<file path="config.mk">
export PLATFORM = asap7
export DESIGN_NAME = mem_port_arbiter
export DESIGN_NICKNAME = d
export VERILOG_FILES = /design/src/rtl/mem_port_arbiter.sv
export SDC_FILE = /design/constraint.sdc
export NUM_CORES = 1
export LEC_CHECK = 0
export BUFFER_PORTS_ARGS = -buffer_cell BUFx2_ASAP7_75t_R
export CAP_MARGIN = 40
export CORE_MARGIN = 1.5
export CORE_UTILIZATION = 50
export CORNER = TC
export CTS_CLUSTER_SIZE = 16
export DETAILED_ROUTE_END_ITERATION = 12
export HOLD_SLACK_MARGIN = 6.0
export PLACE_DENSITY = 0.81
export SYNTH_ARGS = -nofsm -noshare
export SYNTH_HDL_FRONTEND = slang
export SYNTH_SLANG_ARGS = --single-unit
</file>
<file path="constraint.sdc">
# times in ps, capacitances in fF
create_clock -name clock__i -period 640 [get_ports clock__i]
set_input_delay 64 -clock clock__i [delete_from_list [all_inputs] [get_ports clock__i]]
set_output_delay 64 -clock clock__i [all_outputs]
set_load 2 [all_outputs]
</file>
<file path="src/rtl/mem_port_arbiter.sv">
// Arbitrates one req/ack memory bus between the instruction-fetch and data ports,
// giving data priority, with an optional watchdog that aborts unanswered requests.
module mem_port_arbiter #(
    parameter int ADDR_WIDTH = 32,
    parameter int DATA_WIDTH = 32,
    parameter int TIMEOUT    = 64
) (
    input  logic                  clock__i,
    input  logic                  reset__i,
    input  logic                  iReq__i,
    input  logic [ADDR_WIDTH-1:0] iAddr__i,
    output logic [DATA_WIDTH-1:0] iData__o,
    output logic                  iReady__o,
    input  logic                  dRead__i,
    input  logic                  dWrite__i,
    input  logic [ADDR_WIDTH-1:0] dAddr__i,
    input  logic [DATA_WIDTH-1:0] dWData__i,
    output logic [DATA_WIDTH-1:0] dRData__o,
    output logic                  dReady__o,
    output logic                  stall__o,
    output logic                  memReq__o,
    output logic                  memWe__o,
    output logic [ADDR_WIDTH-1:0] memAddr__o,
    output logic [DATA_WIDTH-1:0] memWData__o,
    input  logic                  memAck__i,
    input  logic [DATA_WIDTH-1:0] memRData__i,
    output logic                  error__o
);

    localparam int CW = (TIMEOUT > 0) ? $clog2(TIMEOUT + 1) : 1;
    localparam logic [CW-1:0] TLIMIT = CW'(TIMEOUT);
    localparam bit WDOG_ON = (TIMEOUT > 0);

    typedef enum logic [1:0] {
        IDLE,
        IBUSY,
        DBUSY
    } state_e;

    state_e                state_q, state_d;
    logic                  memReq_q, memReq_d;
    logic                  memWe_q, memWe_d;
    logic [ADDR_WIDTH-1:0] memAddr_q, memAddr_d;
    logic [DATA_WIDTH-1:0] memWData_q, memWData_d;
    logic [DATA_WIDTH-1:0] iData_q, iData_d;
    logic [DATA_WIDTH-1:0] dRData_q, dRData_d;
    logic                  iReady_q, iReady_d;
    logic                  dReady_q, dReady_d;
    logic                  error_q, error_d;
    logic [CW-1:0]         cnt_q, cnt_d;

    logic                  dPend;
    logic                  iPend;
    logic [CW-1:0]         cntInc;
    logic                  timedOut;
    logic                  finish;

    always_ff @(posedge clock__i) begin
        if (reset__i) begin
            state_q    <= IDLE;
            memReq_q   <= 1'b0;
            memWe_q    <= 1'b0;
            memAddr_q  <= '0;
            memWData_q <= '0;
            iData_q    <= '0;
            dRData_q   <= '0;
            iReady_q   <= 1'b0;
            dReady_q   <= 1'b0;
            error_q    <= 1'b0;
            cnt_q      <= '0;
        end else begin
            state_q    <= state_d;
            memReq_q   <= memReq_d;
            memWe_q    <= memWe_d;
            memAddr_q  <= memAddr_d;
            memWData_q <= memWData_d;
            iData_q    <= iData_d;
            dRData_q   <= dRData_d;
            iReady_q   <= iReady_d;
            dReady_q   <= dReady_d;
            error_q    <= error_d;
            cnt_q      <= cnt_d;
        end
    end

    always_comb begin
        state_d    = state_q;
        memReq_d   = memReq_q;
        memWe_d    = memWe_q;
        memAddr_d  = memAddr_q;
        memWData_d = memWData_q;
        iData_d    = iData_q;
        dRData_d   = dRData_q;
        iReady_d   = 1'b0;
        dReady_d   = 1'b0;
        error_d    = error_q;
        cnt_d      = cnt_q;

        // A port whose ready is pulsing this cycle is not pending, so a held request is not re-granted.
        dPend    = (dRead__i | dWrite__i) & ~dReady_q;
        iPend    = iReq__i & ~iReady_q;
        cntInc   = cnt_q + CW'(1);
        timedOut = WDOG_ON && (cntInc == TLIMIT);
        finish   = memAck__i | timedOut;

        case (state_q)
            IDLE: begin
                if (dPend) begin
                    state_d   = DBUSY;
                    memReq_d  = 1'b1;
                    memWe_d   = dWrite__i;
                    memAddr_d = dAddr__i;
                    cnt_d     = '0;
                    if (dWrite__i) begin
                        memWData_d = dWData__i;
                    end
                end else if (iPend) begin
                    state_d   = IBUSY;
                    memReq_d  = 1'b1;
                    memWe_d   = 1'b0;
                    memAddr_d = iAddr__i;
                    cnt_d     = '0;
                end
            end
            IBUSY, DBUSY: begin
                if (finish) begin
                    state_d  = IDLE;
                    memReq_d = 1'b0;
                    cnt_d    = '0;
                    // An ack arriving together with the timeout completes normally.
                    if (!memAck__i) begin
                        error_d = 1'b1;
                    end
                    if (state_q == IBUSY) begin
                        iReady_d = 1'b1;
                        iData_d  = memAck__i ? memRData__i : '1;
                    end else begin
                        dReady_d = 1'b1;
                        if (!memAck__i) begin
                            dRData_d = '1;
                        end else if (!memWe_q) begin
                            dRData_d = memRData__i;
                        end
                    end
                end else begin
                    cnt_d = cntInc;
                end
            end
            default: begin
                state_d = IDLE;
            end
        endcase
    end

    assign stall__o    = (iReq__i & ~iReady_q) | ((dRead__i | dWrite__i) & ~dReady_q);
    assign memReq__o   = memReq_q;
    assign memWe__o    = memWe_q;
    assign memAddr__o  = memAddr_q;
    assign memWData__o = memWData_q;
    assign iData__o    = iData_q;
    assign dRData__o   = dRData_q;
    assign iReady__o   = iReady_q;
    assign dReady__o   = dReady_q;
    assign error__o    = error_q;

endmodule

</file>
<file path="asap7_excerpts/config.mk">
# From asap7/config.mk (excerpt)
# The design's config.mk overrides what is set with ?=.
export DONT_USE_CELLS          = *x1p*_ASAP7* *xp*_ASAP7*
export DONT_USE_CELLS          += SDF* ICG*
export IO_PLACER_H             ?= M4
export IO_PLACER_V             ?= M5
export PLACE_DENSITY ?= 0.60
export MIN_ROUTING_LAYER       ?= M2
export MIN_CLK_ROUTING_LAYER   ?= M4
export MAX_ROUTING_LAYER       ?= M7
</file>
<file path="asap7_excerpts/tech.lef">
# From asap7/lef/asap7_tech_1x_201209.lef (excerpt)
LAYER M2
  TYPE ROUTING ;
  DIRECTION HORIZONTAL ;
  WIDTH 0.018 ;
  PITCH 0.045 0.036 ;
END M2
LAYER M3
  TYPE ROUTING ;
  DIRECTION VERTICAL ;
  PITCH 0.036 ;
  WIDTH 0.018 ;
END M3
LAYER M4
  TYPE ROUTING ;
  DIRECTION HORIZONTAL ;
  PITCH 0.048 ;
  WIDTH 0.024 ;
END M4
LAYER M5
  TYPE ROUTING ;
  DIRECTION VERTICAL ;
  PITCH 0.048 ;
  WIDTH 0.024 ;
END M5
LAYER M6
  TYPE ROUTING ;
  DIRECTION HORIZONTAL ;
  PITCH 0.064 ;
  WIDTH 0.032 ;
END M6
LAYER M7
  TYPE ROUTING ;
  DIRECTION VERTICAL ;
  PITCH 0.064 ;
  WIDTH 0.032 ;
  TYPE ROUTING ;
  DIRECTION VERTICAL ;
END M7
# From asap7/lef/asap7sc7p5t_28_R_1x_220121a.lef (excerpt)
SITE asap7sc7p5t
  CLASS CORE ;
  SIZE 0.054 BY 0.270 ;
END asap7sc7p5t
</file>
<file path="asap7_excerpts/setRC.tcl">
# From asap7/setRC.tcl (excerpt)
# Resistance in kohm and capacitance in fF, per um of wire. Final timing uses extracted values instead.
set_layer_rc -layer M2 -resistance 4.62311E-02 -capacitance 1.84542E-01
set_layer_rc -layer M3 -resistance 3.63251E-02 -capacitance 1.53955E-01
set_layer_rc -layer M4 -resistance 2.03083E-02 -capacitance 1.89434E-01
set_layer_rc -layer M5 -resistance 1.93005E-02 -capacitance 1.71593E-01
set_layer_rc -layer M6 -resistance 1.18619E-02 -capacitance 1.76146E-01
set_layer_rc -layer M7 -resistance 1.25311E-02 -capacitance 1.47030E-01
set_wire_rc -signal -resistance 3.23151E-02 -capacitance 1.73323E-01
set_wire_rc -clock -resistance 5.13971E-02 -capacitance 1.44549E-01
</file>
<file path="asap7_excerpts/cells.lib">
/* Excerpt of the cell library that the flow read, with its values unchanged. Cells: for some kinds
   of gate, the type with the most total area after synthesis of the first run. It also covers part
   of the worst setup path after layout of the first run. Delay tables are given for some arcs of
   that path, cut to the rows and columns near its slews and loads. Where several tables fit an
   arc's edges, the slowest sets its delay; tables that set no delay on this path are left out. All
   files have the units and conditions of the first. Everything else is left out. */
/* asap7/lib/NLDM/asap7sc7p5t_AO_RVT_TT_nldm_211120.lib.gz */
library (asap7sc7p5t_AO_RVT_TT_nldm_211120) {
  delay_model : table_lookup;
  capacitive_load_unit (1,ff);
  leakage_power_unit : "1pW";
  time_unit : "1ps";
  voltage_unit : "1V";
  nom_temperature : 25;
  nom_voltage : 0.7;
  operating_conditions (PVT_0P7V_25C) {
    process : 1;
    temperature : 25;
    voltage : 0.7;
  }
  cell (AOI221x1_ASAP7_75t_R) {
    area : 0.20412;
    leakage_power () {
      value : 109.734;
    }
    pin (Y) {
      direction : output;
      function : "(!A1 * !B1 * !C) + (!A1 * !B2 * !C) + (!A2 * !B1 * !C) + (!A2 * !B2 * !C)";
    }
    pin (A1) {
      direction : input;
      capacitance : 0.882277;
    }
    pin (A2) {
      direction : input;
      capacitance : 0.835462;
    }
    pin (B1) {
      direction : input;
      capacitance : 0.88196;
    }
    pin (B2) {
      direction : input;
      capacitance : 0.841105;
    }
    pin (C) {
      direction : input;
      capacitance : 0.869254;
    }
  }
}
/* asap7/lib/NLDM/asap7sc7p5t_INVBUF_RVT_TT_nldm_220122.lib.gz */
library (asap7sc7p5t_INVBUF_RVT_TT_nldm_211120) {
  lu_table_template (delay_template_7x7_x1) {
    variable_1 : input_net_transition;
    variable_2 : total_output_net_capacitance;
  }
  cell (BUFx2_ASAP7_75t_R) {
    area : 0.0729;
    pin (Y) {
      direction : output;
      function : "A";
      timing () {
        related_pin : "A";
        timing_sense : positive_unate;
        timing_type : combinational;
        cell_rise (delay_template_7x7_x1) {
          index_1 ("10, 20, 40");
          index_2 ("1.44, 2.88");
          values ( \
            "18.9382, 22.2233", \
            "22.2077, 25.515", \
            "27.6291, 31.04" \
          );
        }
      }
    }
    pin (A) {
      direction : input;
      capacitance : 0.534279;
    }
  }
  cell (INVx1_ASAP7_75t_R) {
    area : 0.04374;
    leakage_power () {
      value : 51.1588;
    }
    pin (Y) {
      direction : output;
      function : "!A";
    }
    pin (A) {
      direction : input;
      capacitance : 0.619928;
    }
  }
}
/* asap7/lib/NLDM/asap7sc7p5t_OA_RVT_TT_nldm_211120.lib.gz */
library (asap7sc7p5t_OA_RVT_TT_nldm_211120) {
  lu_table_template (delay_template_7x7_x1) {
    variable_1 : input_net_transition;
    variable_2 : total_output_net_capacitance;
  }
  cell (OA211x2_ASAP7_75t_R) {
    area : 0.11664;
    leakage_power () {
      value : 158.446;
    }
    pin (Y) {
      direction : output;
      function : "(A1 * B * C) + (A2 * B * C)";
    }
    pin (A1) {
      direction : input;
      capacitance : 0.488092;
    }
    pin (A2) {
      direction : input;
      capacitance : 0.516908;
    }
    pin (B) {
      direction : input;
      capacitance : 0.393812;
    }
    pin (C) {
      direction : input;
      capacitance : 0.404454;
    }
  }
  cell (OA21x2_ASAP7_75t_R) {
    area : 0.10206;
    pin (Y) {
      direction : output;
      function : "(A1 * B) + (A2 * B)";
      timing () {
        related_pin : "B";
        timing_sense : positive_unate;
        timing_type : combinational;
        when : "(A1 * !A2)";
        cell_rise (delay_template_7x7_x1) {
          index_1 ("10, 20, 40");
          index_2 ("23.04, 46.08, 92.16");
          values ( \
            "67.7867, 113.45, 204.626", \
            "70.0692, 115.737, 206.917", \
            "74.2873, 119.955, 211.137" \
          );
        }
      }
    }
    pin (A1) {
      direction : input;
      capacitance : 0.554684;
    }
    pin (A2) {
      direction : input;
      capacitance : 0.584891;
    }
    pin (B) {
      direction : input;
      capacitance : 0.572654;
    }
  }
}
/* asap7/lib/NLDM/asap7sc7p5t_SEQ_RVT_TT_nldm_220123.lib */
library (asap7sc7p5t_SEQ_RVT_TT_nldm_220123) {
  lu_table_template (delay_template_7x7) {
    variable_1 : input_net_transition;
    variable_2 : total_output_net_capacitance;
  }
  cell (DFFHQNx1_ASAP7_75t_R) {
    area : 0.2916;
    leakage_power () {
      value : 229.737;
    }
    pin (QN) {
      direction : output;
      function : "IQN";
      timing () {
        related_pin : "CLK";
        timing_sense : non_unate;
        timing_type : rising_edge;
        cell_rise (delay_template_7x7) {
          index_1 ("10, 20, 40");
          index_2 ("2.88, 5.76, 11.52");
          values ( \
            "61.4278, 74.7336, 98.3684", \
            "64.6866, 77.9935, 101.628", \
            "70.0953, 83.3979, 107.046" \
          );
        }
      }
    }
    pin (CLK) {
      direction : input;
      capacitance : 0.474736;
    }
    pin (D) {
      direction : input;
      capacitance : 0.558822;
    }
    ff (IQN,IQNN) {
      clocked_on : "CLK";
      next_state : "!D";
    }
  }
}
/* asap7/lib/NLDM/asap7sc7p5t_SIMPLE_RVT_TT_nldm_211120.lib.gz */
library (asap7sc7p5t_SIMPLE_RVT_TT_nldm_211120) {
  lu_table_template (delay_template_7x7_x1) {
    variable_1 : input_net_transition;
    variable_2 : total_output_net_capacitance;
  }
  cell (NAND2x1_ASAP7_75t_R) {
    area : 0.08748;
    leakage_power () {
      value : 91.2355;
    }
    pin (Y) {
      direction : output;
      function : "(!A) + (!B)";
    }
    pin (A) {
      direction : input;
      capacitance : 0.990183;
    }
    pin (B) {
      direction : input;
      capacitance : 0.990331;
    }
  }
  cell (OR2x2_ASAP7_75t_R) {
    area : 0.08748;
    pin (Y) {
      direction : output;
      function : "(A) + (B)";
      timing () {
        related_pin : "A";
        timing_sense : positive_unate;
        timing_type : combinational;
        cell_rise (delay_template_7x7_x1) {
          index_1 ("80, 160");
          index_2 ("1.44, 2.88");
          values ( \
            "38.0545, 41.5903", \
            "49.3226, 53.1537" \
          );
        }
      }
    }
    pin (A) {
      direction : input;
      capacitance : 0.506717;
    }
    pin (B) {
      direction : input;
      capacitance : 0.520764;
    }
  }
}
</file>
* Use of the excerpt's cells after synthesis of the first run
** Instances and area
- DFFHQNx1 :: number 142, area of all instances 41.407 µm²
- AOI221x1 :: number 64, area of all instances 13.064 µm²
- OA211x2 :: number 68, area of all instances 7.932 µm²
- INVx1 :: number 171, area of all instances 7.480 µm²
- NAND2x1 :: number 68, area of all instances 5.949 µm²
- BUFx2 :: number 42, area of all instances 3.062 µm²
- OR2x2 :: number 3, area of all instances 0.262 µm²
- OA21x2 :: number 1, area of all instances 0.102 µm²
- other types (15) :: number 109, area of all instances 10.454 µm²
- total :: number 668, area of all instances 89.711 µm²

* Slew, load and delay along the final worst setup path of the first run
With extracted wires. A load is pins plus wire; the timer also models wire resistance, so a delay can differ from the table's value at that load.
** Launch
- Kind :: flip-flop to output port
- Clock arrival at the launching flip-flop :: 82.4 ps
** Arcs
- DFFHQNx1 :: arc CLK->QN, edge in and out rise->rise, input wire delay 0.0 ps, input transition 14.9 ps, output load 3.12 fF, arc delay 64.0 ps, arrival at the output 146.4 ps
- OA21x2 :: arc B->Y, edge in and out rise->rise, input wire delay 0.3 ps, input transition 39.7 ps, output load 24.13 fF, arc delay 74.0 ps, arrival at the output 220.8 ps
- OR2x2 :: arc A->Y, edge in and out rise->rise, input wire delay 0.9 ps, input transition 117.8 ps, output load 0.63 fF, arc delay 41.3 ps, arrival at the output 263.0 ps
- BUFx2 :: arc A->Y, edge in and out rise->rise, input wire delay 0.1 ps, input transition 11.3 ps, output load 2.23 fF, arc delay 21.1 ps, arrival at the output 284.1 ps
** At the end point
- Arrival time :: 284.3 ps
- Data required time :: 576.0 ps
- Slack :: 291.7 ps

==> results of run 1 <==
## critical path: cells and delay by family (launching register included)
family                 cells  cell delay [ps]
AOI/OAI and AO/OA          1               74
buffers and inverters      1               21
DFF                        1               64
and+or+nand+nor            1               41
## timing repair
| item | in CTS | in global routing |
|---|---|---|
| resized for setup | 0 | 0 |
| hold endpoints to repair | 3 | 8 |
| hold buffers | 3 | 8 |
## cell usage in the layout (no fill, tap or decap)
| cell type | n |
|---|---|
| NAND2x1_ASAP7_75t_R | 68 |
| AO21x1_ASAP7_75t_R | 34 |
| AOI21x1_ASAP7_75t_R | 2 |
| OAI21x1_ASAP7_75t_R | 5 |
| OR3x1_ASAP7_75t_R | 4 |
| INVx3_ASAP7_75t_R | 2 |
| XOR2x2_ASAP7_75t_R | 2 |
| DFFHQNx1_ASAP7_75t_R | 142 |
| CKINVDCx5p33_ASAP7_75t_R | 1 |
| XNOR2x2_ASAP7_75t_R | 1 |
| AND4x1_ASAP7_75t_R | 1 |
| OR2x2_ASAP7_75t_R | 3 |
| AND2x2_ASAP7_75t_R | 37 |
| BUFx3_ASAP7_75t_R | 7 |
| BUFx2_ASAP7_75t_R | 280 |
| INVx1_ASAP7_75t_R | 170 |
| BUFx4_ASAP7_75t_R | 1 |
| OA21x2_ASAP7_75t_R | 1 |
| NOR2x1_ASAP7_75t_R | 2 |
| BUFx4f_ASAP7_75t_R | 2 |
| INVx2_ASAP7_75t_R | 1 |
| NOR3x1_ASAP7_75t_R | 1 |
| INVx6_ASAP7_75t_R | 2 |
| OA211x2_ASAP7_75t_R | 68 |
| OA31x2_ASAP7_75t_R | 1 |
| BUFx6f_ASAP7_75t_R | 1 |
| AND3x1_ASAP7_75t_R | 8 |
| BUFx10_ASAP7_75t_R | 17 |
| BUFx24_ASAP7_75t_R | 5 |
| OR4x1_ASAP7_75t_R | 3 |
| AOI221x1_ASAP7_75t_R | 64 |
| INVx5_ASAP7_75t_R | 2 |
## cell usage after synthesis, drive strengths merged, types with 2 or more instances
cell    count
AOI21       2
DFFHQN    142
BUF        50
AND2       37
NOR2        2
OA211      68
OR2         3
OAI21       5
OR4         3
AOI221     64
XOR2        2
INV       171
NAND2      68
AO21       34
AND3        8
OR3         4
## state kept, by name, summed over array words and instances (netlist names), 2 cells and up
| register | cells |
|---|---|
| cnt_q | 7 |
| iData__o | 32 |
| memWData__o | 32 |
| memAddr__o | 32 |
| state_q | 2 |
| dRData__o | 32 |
## worst paths after layout
path / start / end / slack [ps] / cells past startpoint
setup reg to reg: cnt_q[0] / iData__o[20] / 293 / 5
setup / recovery: dReady__o / stall__o / 292 / 3
hold / removal: memRData__i[27] / iData__o[27] / 9 / 3
hold reg to reg: error__o / error__o / 53 / 1
## power breakdown
| group | switching, µW | internal (µW) | leakage [µW] |
|---|---|---|---|
| logic | 71.2 | 69.8 | 0.0588 |
| registers | 15.3 | 296 | 0.0318 |
| clock network | 109 | 177 | 0.00875 |
| total | 196 | 543 | 0.0993 |
## routing by layer
metal	track usage (%)	up-vias
M3	16.7	507
M2	20.9	3465
M4	6.49	135
M1	-	2701
M5	3.69	2
M6	0	0
M7	0	-
## logic make-up (layout without fill, tap and decap cells)
group                  after synthesis  after routing  synth area share (%)
XOR/XNOR                             3              3                 0.536
flip-flops                         142            142                  46.2
AND/OR/NAND/NOR                    127            127                  12.5
buffers and inverters              221            491                  12.8
AO/OA/AOI/OAI                      175            175                  28.0
## area by class of cell
cell class / count / area [µm²]
Fill cell: 854 / 59.8
Clock buffer: 25 / 5.26
Sequential cell: 142 / 41.4
Clock inverter: 7 / 0.904
Multi-Input combinational cell: 305 / 36.8
Inverter: 171 / 7.49
Tap cell: 98 / 2.86
Timing Repair Buffer: 288 / 21.9
## stage by stage
step / power [µW] / instance area [µm²] / instances / hold slack [ps]
after floorplan: 412 / 89.7 / 668 / 50.2
after global placement: 455 / 109 / 991 / 51.4
after detailed placement: 456 / 109 / 991 / 52.3
after CTS: 739 / 115 / 1026 / 6.03
after global routing: 758 / 117 / 1036 / 6.00
final: 739 / 117 / 1036 / 9.22
==> results.txt, run 1 <==
- Library cell with the largest summed area after synthesis: DFFHQNx1_ASAP7_75t_R
- The H-tree was split into 4 levels.
- Clock slew at the register clock pins of the worst setup and hold paths: 16 ps
- Cts bufs inserted: 17
- Setup total negative slack on the finished layout was measured at 0 ps.
- Final critical-path share of the clock period: 54.4%
- The routed design has 2190 µm of wire.
- Post-layout min period: 348 ps
- Initial DRT Pass Iterations: 4
* Global-route congestion overflow total: 0
- M4 wire length: 382 µm
* Clock tree from TritonCTS: done
* Count of maximum capacitance violations: 0
* Count of cell types in the netlist: 23
- Post-synthesis cell area: 89.7 µm²
- Setup repair after global routing left no endpoint under its margin.
- Setup violations remaining at the end of the flow were counted as 0.
- Setup crit start kind: flop
* Horizontal extent of the die: 16.4 µm
* Synthesized instance count: 668
* Share of the core filled with cells in the final layout: 66.1%
- The clock drives 142 sinks.
* Synthesized flop and latch total: 142
- Traced cell by cell, the critical path runs through OA21x2 -> OR2x2 -> BUFx2.
- In this run the post-CTS setup repair buffer count came out at 0.
* Yosys warns: 1
* Stage delay of the slowest cell on the critical path: 74 ps
- The die is 16.4 µm tall.
- I/O pin total: 268
- The most used flip-flop cell after synthesis is DFFHQNx1_ASAP7_75t_R.
- Compared with the post-synthesis result, the final layout area differs by 30.0%.
- Vias: 6810
* HP Class: in2reg
- Required @ worst endpoint: 576 ps
* M3 WL: 918 µm
- All-layer global routing usage: 9.62%
- Dominant cells by area after synthesis: DFFHQNx1_ASAP7_75t_R (46%), AOI221x1_ASAP7_75t_R (15%), OA211x2_ASAP7_75t_R (8.8%)
* Starting utilization of the core area: 50.8%
- For this block, the initial DRC count from the detailed router was 156.
- The congestion estimate from routability-driven global placement came to 0.573.
- Relative slew slack: 28.3%
- The tree is rooted in a BUFx4_ASAP7_75t_R.
- The region available for standard cell placement spans 176 µm².
- Each instance of the synthesized netlist takes up on average 0.134 µm².
* Leakage power figure: 0.0993 µW
- Number of standard-cell rows in the floorplan: 49
* Wire length on M2: 765 µm
- Routed wire length per instance: 2.11 µm
* Drt via density: 6.57
* Global-route wire length before repair: 3280 µm
- The wire-length estimate of the detail-placed layout is 1610 µm.
- Post-layout worst setup margin: 292 ps
- The number of antenna diodes in the final layout is 0.
- Least-Margin Pin Slew: 230 ps
* Achievable frequency: 2870 MHz
* Max-slew violation count: 0
* Net Count, Synth: 802
* Number of buffer cells added on primary ports: 267
* Max stage delay cell, worst path: OA21x2_ASAP7_75t_R
- The flow ran to the end, and the final reports show no timing, DRC or antenna violations.
* Share of async-settable or async-resettable flops after synthesis: 0%
- Via count of the first global-routing pass: 6258
- OpenSTA, run right after detailed placement, puts the worst setup slack at 274 ps.
- Arrival time worst endpoint: 284 ps
* Buffer levels on the longest clock path: 2
- Sequential cells were found to cover 46.2% of the synthesized design area.
- Area share of the largest cell type after synthesis: 46.2%
- The worst setup path is of the reg2out kind.
* Crit end category: output pin
- Number of DRC violations after detailed routing: 0
- After the last flow step, the layout net total stands at 1059.
- VDD IR-drop max: 2.22 mV
* Share of cells above drive strength 1: 46.3%
- Largest net degree at the start of global routing: 66
- Of all nets on the critical path, the largest fanout is 35.
* Layout Skew: 4.78 ps
* Die ar.: 269 µm²
* Worst-Skew Late Latency: 82 ps
* Antenna-violating nets left: 0
- Final hold violation count: 0
* Total power density per cell area: 6330 nW/µm²
Power figures use the tool's default switching activity.
==> run 2, diff against run 1 <==
==> constraint.sdc (replaced) <==
# times in ps, capacitances in fF
create_clock -name clock__i -period 322 [get_ports clock__i]
set_input_delay 32.2 -clock clock__i [delete_from_list [all_inputs] [get_ports clock__i]]
set_output_delay 32.2 -clock clock__i [all_outputs]
set_load 2 [all_outputs]
==> run 2 against run 1 <==
  * Cell area is 8.4% higher
  * First-iteration DRC count rose by 22%
  * Die area unchanged
  * Register-to-register slack worse by 270 ps
  * Sequential power is 99% higher
  * Global-route usage up 1.2 points
  * Clock skew rose by 1.1 ps
  * Clock power grew 81%
==> results.txt, run 2 (synthesis gave the netlist of run 1 again) <==
- The worst setup path is launched from a flop.
- The worst slew margin relative to its limit was 28.8% (+0.51 points).
- Number of filler instances in the final layout: 719 (-16%)
- The number of design-rule violations left by the first detailed-router iteration is 191 (+22%).
- The final core area utilization came to 71.7% (+5.6 points).
- Area delta synth->final: 41.0%
* Antenna-violating nets left: 0 (unchanged)
- Clock Sink Count: 142 (unchanged)
* Total power density per cell area: 11400 nW/µm² (+81%)
- Vias: 7693 (+13%)
- Crit end category: output pin
* Commonest cells after routing, fill and taps aside: BUFx2_ASAP7_75t_R (429), INVx1_ASAP7_75t_R (170), DFFHQNx1_ASAP7_75t_R (142)
* Count of buffers added by post-CTS timing repair for setup: 0 (unchanged)
- The maximum count of clock buffers along a single path was 2 (unchanged).
* Global placer's final weighted congestion: 0.569 (-0.72%)
* Via count of the first global-routing pass: 7312 (+17%)
- Worst reg2reg setup slack: 26 ps (-267 ps)
* Share of cells above drive strength 1: 53.7% (+7.5 points)
- Horizontal extent of the die: 16.4 µm (unchanged)
* Min Hold Slack: 11.3 ps (+2.04 ps)
* Most common library cell in the layout ignoring fill and taps: BUFx2_ASAP7_75t_R
- Sum of negative setup slack: 0 ps (unchanged)
* VDD IR-drop max: 4.32 mV (+95%)
- Number of nets at the end of the flow: 1210 (+14%)
- Global-route wire length before repair: 3720 µm (+13%)
- The overall track demand over capacity in global routing is 10.8% (+1.2 points).
* Clock tree from TritonCTS: done
- Number of setup violations in the final report: 0 (unchanged)
- The total number of H-tree levels came to 4 (unchanged).
* Layout Skew: 5.89 ps (+1.10 ps)
* Cts bufs inserted: 17 (unchanged)
- Number of standard-cell rows in the floorplan: 49 (unchanged)
- The global route total overflow was 0 (unchanged).
- Arrival time worst endpoint: 271 ps (-13 ps)
* Drt via density: 6.48 (-1.4%)
- Die span in y: 16.4 µm (unchanged)
- Routed wire length per instance: 2.07 µm (-2.0%)
* WL final: 2460 µm (+12%)
* Final critical-path share of the clock period: 94.3%
- Unrepaired setup endpoints after global routing: false
* Worst-Skew Late Latency: 83 ps (about the same)
* Least-Margin Pin Slew: 228 ps (-1.63 ps)
- Die ar.: 269 µm² (unchanged)
* Number of DRC violations after detailed routing: 0 (unchanged)
* Number of buffer cells added on primary ports: 267 (unchanged)
- Final hold violation count: 0 (unchanged)
- The clock-pin slew on the worst setup and hold paths came to 18 ps (+2 ps).
- Achievable frequency: 3290 MHz
* Leakage power figure: 0.108 µW (+8.4%)
* Run status: finished, final reports clean
- The number of inserted diodes came to 0 (unchanged).
- Largest net degree at the start of global routing: 70 (+6.1%)
* Post-layout min period: 304 ps
- The detailed-router iteration count before antenna repair came to 4 (unchanged).
- Pre-CTS setup slack: 49.8 ps (-224 ps)
- The final worst slack is 18.4 ps (-273 ps).
- The register area came to 41.4 µm² (unchanged).
- The area occupied by multi-input gates came to 36.8 µm² (unchanged).
* Max-slew violation count: 0 (unchanged)
- Starting utilization of the core area: 50.8% (unchanged)
* Clock tree root buffer cell: BUFx4_ASAP7_75t_R
- The data required time at the worst endpoint came to 290 ps (-286 ps).
* Worst Path Max Fanout: 33 (-5.7%)
- The number of primary I/O pins came to 268 (unchanged).
- Area of the core region: 176 µm² (unchanged)
- Count of maximum capacitance violations: 0 (unchanged)
- By startpoint and endpoint, the worst setup path is classified as reg2out.
- Estimated wirelength of the detail-placed design: 1620 µm (+0.41%)
- The path class of the tightest hold or removal check is in2reg.
-- run 2: changes by cell type in the layout (fill, tap and decap cells not counted), sizes merged --
cell and delta:
BUF +146, INV +5
-- run 2: worst max-delay path, cell delays in order (launching register included) --
cell and delay [ps]:
DFFHQNx1_ASAP7_75t_R 62, OA21x2_ASAP7_75t_R 32, BUFx4f_ASAP7_75t_R 39, OR2x2_ASAP7_75t_R 32, BUFx2_ASAP7_75t_R 21
-- run 2: final cells by class --
type                    count  area share, %
well taps                  98           2.26
multi-input cells         305           29.1
clock inverters            12           1.12
clock buffers              20           3.26
inverters                 171           5.93
repair buffers            439           25.6
flip-flops and latches    142           32.7
-- run 2: worst paths after layout --
path | startpoint | endpoint | cells after the start
worst max-delay path | dReady__o | stall__o | 4
worst min-delay path | memRData__i[31] | iData__o[31] | 5
worst max register to register | cnt_q[0] | iData__o[1] | 5
worst min register to register | error__o | error__o | 1
-- run 2: what timing repair did --
| action | CTS | global route |
|---|---|---|
| setup endpoints to repair | 0 | 1 |
| gates resized for setup | 0 | 1 |
| hold endpoints to repair | 130 | 0 |
| hold buffers | 162 | 0 |
-- run 2: power by group --
part	leakage, µW	switching [µW]	internal, µW
clock	0.00769	231	288
combinational	0.0682	152	158
sequential	0.0318	30.9	588
total	0.108	414	1030
-- run 2: routing by layer --
layer / track usage (%) / wire length (µm)
M3: 20.0 / 1090
M2: 23.4 / 842
M6: 0 / 0
M4: 5.97 / 407
M7: 0 / 0
M5: 3.69 / 121
-- run 2: metrics by stage --
step | power [µW] | std cells | cell area, µm²
floorplan | 819 | 668 | 89.7
global placement | 905 | 993 | 109
detailed placement | 907 | 993 | 109
CTS | 1450 | 1187 | 126
global route | 1490 | 1187 | 126
finish | 1450 | 1187 | 126
==> run 3, diff against run 2 <==
==> constraint.sdc (replaced) <==
# times in ps, capacitances in fF
create_clock -name clock__i -period 290 [get_ports clock__i]
set_input_delay 29 -clock clock__i [delete_from_list [all_inputs] [get_ports clock__i]]
set_output_delay 29 -clock clock__i [all_outputs]
set_load 2 [all_outputs]
==> run 3 against run 2 <==
  * Clock skew decreased by 0.88 ps
  * Total power increased by 26%
  * Sequential share of layout area decreased by 1.3 points
  * Cell count increased by 2.9%
  * Cell area increased by 4.2%
  * Sequential power increased by 11%
  * Clock-buffer cell count increased by 6
  * Hold slack got worse by 0.34 ps
  * Combinational power increased by 15%
==> results.txt, run 3 (synthesis gave the netlist of run 1 again) <==
- Run status: finished, final reports clean
* Number of setup violations in the final report: 0 (unchanged)
- Largest net degree at the start of global routing: 54 (-23%)
- Routed wire length per instance: 2.16 µm (+4.5%)
* Number of filler instances in the final layout: 711 (-1.1%)
- The residual DRC count was 0 (unchanged).
* Clock slew at the register clock pins of the worst setup and hold paths: 15 ps (-3 ps)
* Final hold violation count: 0 (unchanged)
- Ant. Diodes: 0 (unchanged)
- The slowest stage of the critical path belongs to the cell DFFHQNx1_ASAP7_75t_R.
- Final critical-path share of the clock period: 99.3%
* Antenna-violating nets left: 0 (unchanged)
- I/O pin total: 268 (unchanged)
* Worst reg2reg endpoint: iData__o[10]
- The power per cell area is 13800 nW/µm² (+21%).
- Area of the core region: 176 µm² (unchanged)
* Combined area of the multi-input logic cells: 36.8 µm² (unchanged)
- WL final: 2650 µm (+7.6%)
- The min-delay analysis places its worst path in the category in2reg.
- Htree depth: 4 (unchanged)
* Worst path bufs/invs: 1 (-1)
- Clock tree from TritonCTS: done
- Stage delay of the slowest cell on the critical path: 62 ps (about the same)
- Worst-Skew Late Latency: 82 ps (about the same)
- The number of design-rule violations left by the first detailed-router iteration is 159 (-17%).
- Die span in y: 16.4 µm (unchanged)
- Least-Margin Pin Slew: 234 ps (+5.95 ps)
- Vias: 8003 (+4.0%)
- Max-slew violation count: 0 (unchanged)
* All-layer global routing usage: 11.6% (+0.84 points)
- Global placer's final weighted congestion: 0.562 (-1.2%)
- The share of layout cells above drive strength 1 was 55.2% (+1.4 points).
* Cts bufs inserted: 17 (unchanged)
* Post-layout min period: 288 ps
* Number of cells on the critical path: 5 (+1)
- Number of nets at the end of the flow: 1245 (+2.9%)
* Family with the most delay on the worst path: simple AND/OR/NAND/NOR gates
- The count of clock tree sinks is 142 (unchanged).
- The max-capacitance violation count came to 0 (unchanged).
- Unrepaired setup endpoints after global routing: false
- The data required time at the worst endpoint came to 352 ps (+62 ps).
- The routed length on M2 came to 858 µm (+1.9%).
* Die ar.: 269 µm² (unchanged)
- The number of input and output port buffers inserted came to 267 (unchanged).
- The worst setup path is captured at a flop.
* Reg2reg start: cnt_q[2]
- Most common library cell in the layout ignoring fill and taps: BUFx2_ASAP7_75t_R
- Worst reg2reg setup slack: 2 ps (-24 ps)
- M3 WL: 1230 µm (+13%)
- The worst ir drop on vdd is 7.05 mV (+63%).
* First element of the critical path: cnt_q[2]
* Layout Skew: 5.01 ps (-0.880 ps)
* Number of standard-cell rows in the floorplan: 49 (unchanged)
- The post-CTS resize count was 0 (unchanged).
- Share of the core filled with cells in the final layout: 74.7% (+3.0 points)
- Setup crit start kind: flop
- Estimated wirelength of the detail-placed design: 1630 µm (+0.68%)
- Reg area: 41.4 µm² (unchanged)
* Area delta synth->final: 46.9%
- Worst Setup EP: iData__o[10]
- M4 wire length: 414 µm (+1.7%)
- Horizontal extent of the die: 16.4 µm (unchanged)
* Global-route congestion overflow total: 0 (unchanged)
- Crit Path Class: reg2reg
- Clock tree synthesis selected as its root buffer the cell BUFx4_ASAP7_75t_R.
- The first-pass GRT wire length was 3960 µm (+6.3%).
- Drt via density: 6.55 (+1.1%)
- The maximum count of clock buffers along a single path was 2 (unchanged).
- Number of cells on the worst reg-to-reg path: 5 (unchanged)
* Leakage power figure: 0.115 µW (+7.2%)
- Via count of the first global-routing pass: 7699 (+5.3%)
* Sum of negative setup slack: 0 ps (unchanged)
- Relative slew slack: 26.9% (-1.9 points)
- The peak fanout along the critical path is 33 (unchanged).
* Commonest cells after routing, fill and taps aside: BUFx2_ASAP7_75t_R (456), INVx1_ASAP7_75t_R (170), DFFHQNx1_ASAP7_75t_R (142)
- Achievable frequency: 3470 MHz
* Arrival time worst endpoint: 350 ps (+79 ps)
- Starting utilization of the core area: 50.8% (unchanged)
* Cell Chain, Critical Path: OR4x1 -> OA31x2 -> OR3x1 -> BUFx6f -> AOI221x1
- The detailed-router iteration count before antenna repair was 4 (unchanged).
[run 3: worst min path at each step]
stage,cells past startpoint,start,to,slack (ps)
global route,4,dWData__i[6],memWData__o[6],7
floorplan,2,memAck__i,error__o,39
CTS,5,memRData__i[27],iData__o[27],6
global placement,1,error__o,error__o,51
detailed placement,1,error__o,error__o,52
finish,5,memRData__i[28],dRData__o[28],11
[run 3: worst min-delay path, stage by stage]
cell and delay, ps:
BUFx2_ASAP7_75t_R 15, BUFx2_ASAP7_75t_R 17, BUFx2_ASAP7_75t_R 17, INVx1_ASAP7_75t_R 9, AOI221x1_ASAP7_75t_R 16
[run 3: layout make-up]
class / instances / share of cell area (%)
sequential: 142 / 31.4
multi-input combinational: 305 / 27.9
timing repair buffer: 474 / 26.8
tap: 98 / 2.17
inverter: 171 / 5.69
clock inverter: 6 / 0.819
clock buffer: 26 / 5.19
[run 3: timing repair]
| item | 4_1_cts | 5_1_grt |
|---|---|---|
| setup buffers | 1 | 3 |
| hold buffers | 187 | 2 |
| pin swaps | 0 | 1 |
| hold endpoints to repair | 132 | 2 |
| setup endpoints to repair | 1 | 12 |
[run 3: power by group]
group / switching [µW] / internal, µW / total (µW) / leakage (µW)
Combinational: 174 / 182 / 356 / 0.0721
Clock: 258 / 523 / 781 / 0.0115
Sequential: 34.6 / 652 / 687 / 0.0318
[run 3: per-stage QoR]
| stage | hold WS (ps) | cell area (µm²) | total power (µW) | setup slack [ps] | instances |
|---|---|---|---|---|---|
| floorplan | 38.9 | 89.7 | 909 | 28.5 | 668 |
| detailed placement | 51.8 | 110 | 1010 | 21.6 | 997 |
| CTS | 6.03 | 131 | 1820 | 4.86 | 1217 |
| global placement | 51.4 | 110 | 1010 | 25.8 | 997 |
| global route | 6.82 | 132 | 1860 | 0.723 | 1222 |
| finish | 10.9 | 132 | 1820 | 1.98 | 1222 |
[run 3: metal layers]
layer / track usage (%) / share of wire, % / vias to the layer above
M6: 0 / 0 / 0
M7: 0 / 0 / -
M1: - / - / 3073
M4: 6.13 / 16 / 149
M5: 4.46 / 5.5 / 0
M2: 23.7 / 32 / 4132
M3: 22.8 / 46 / 649
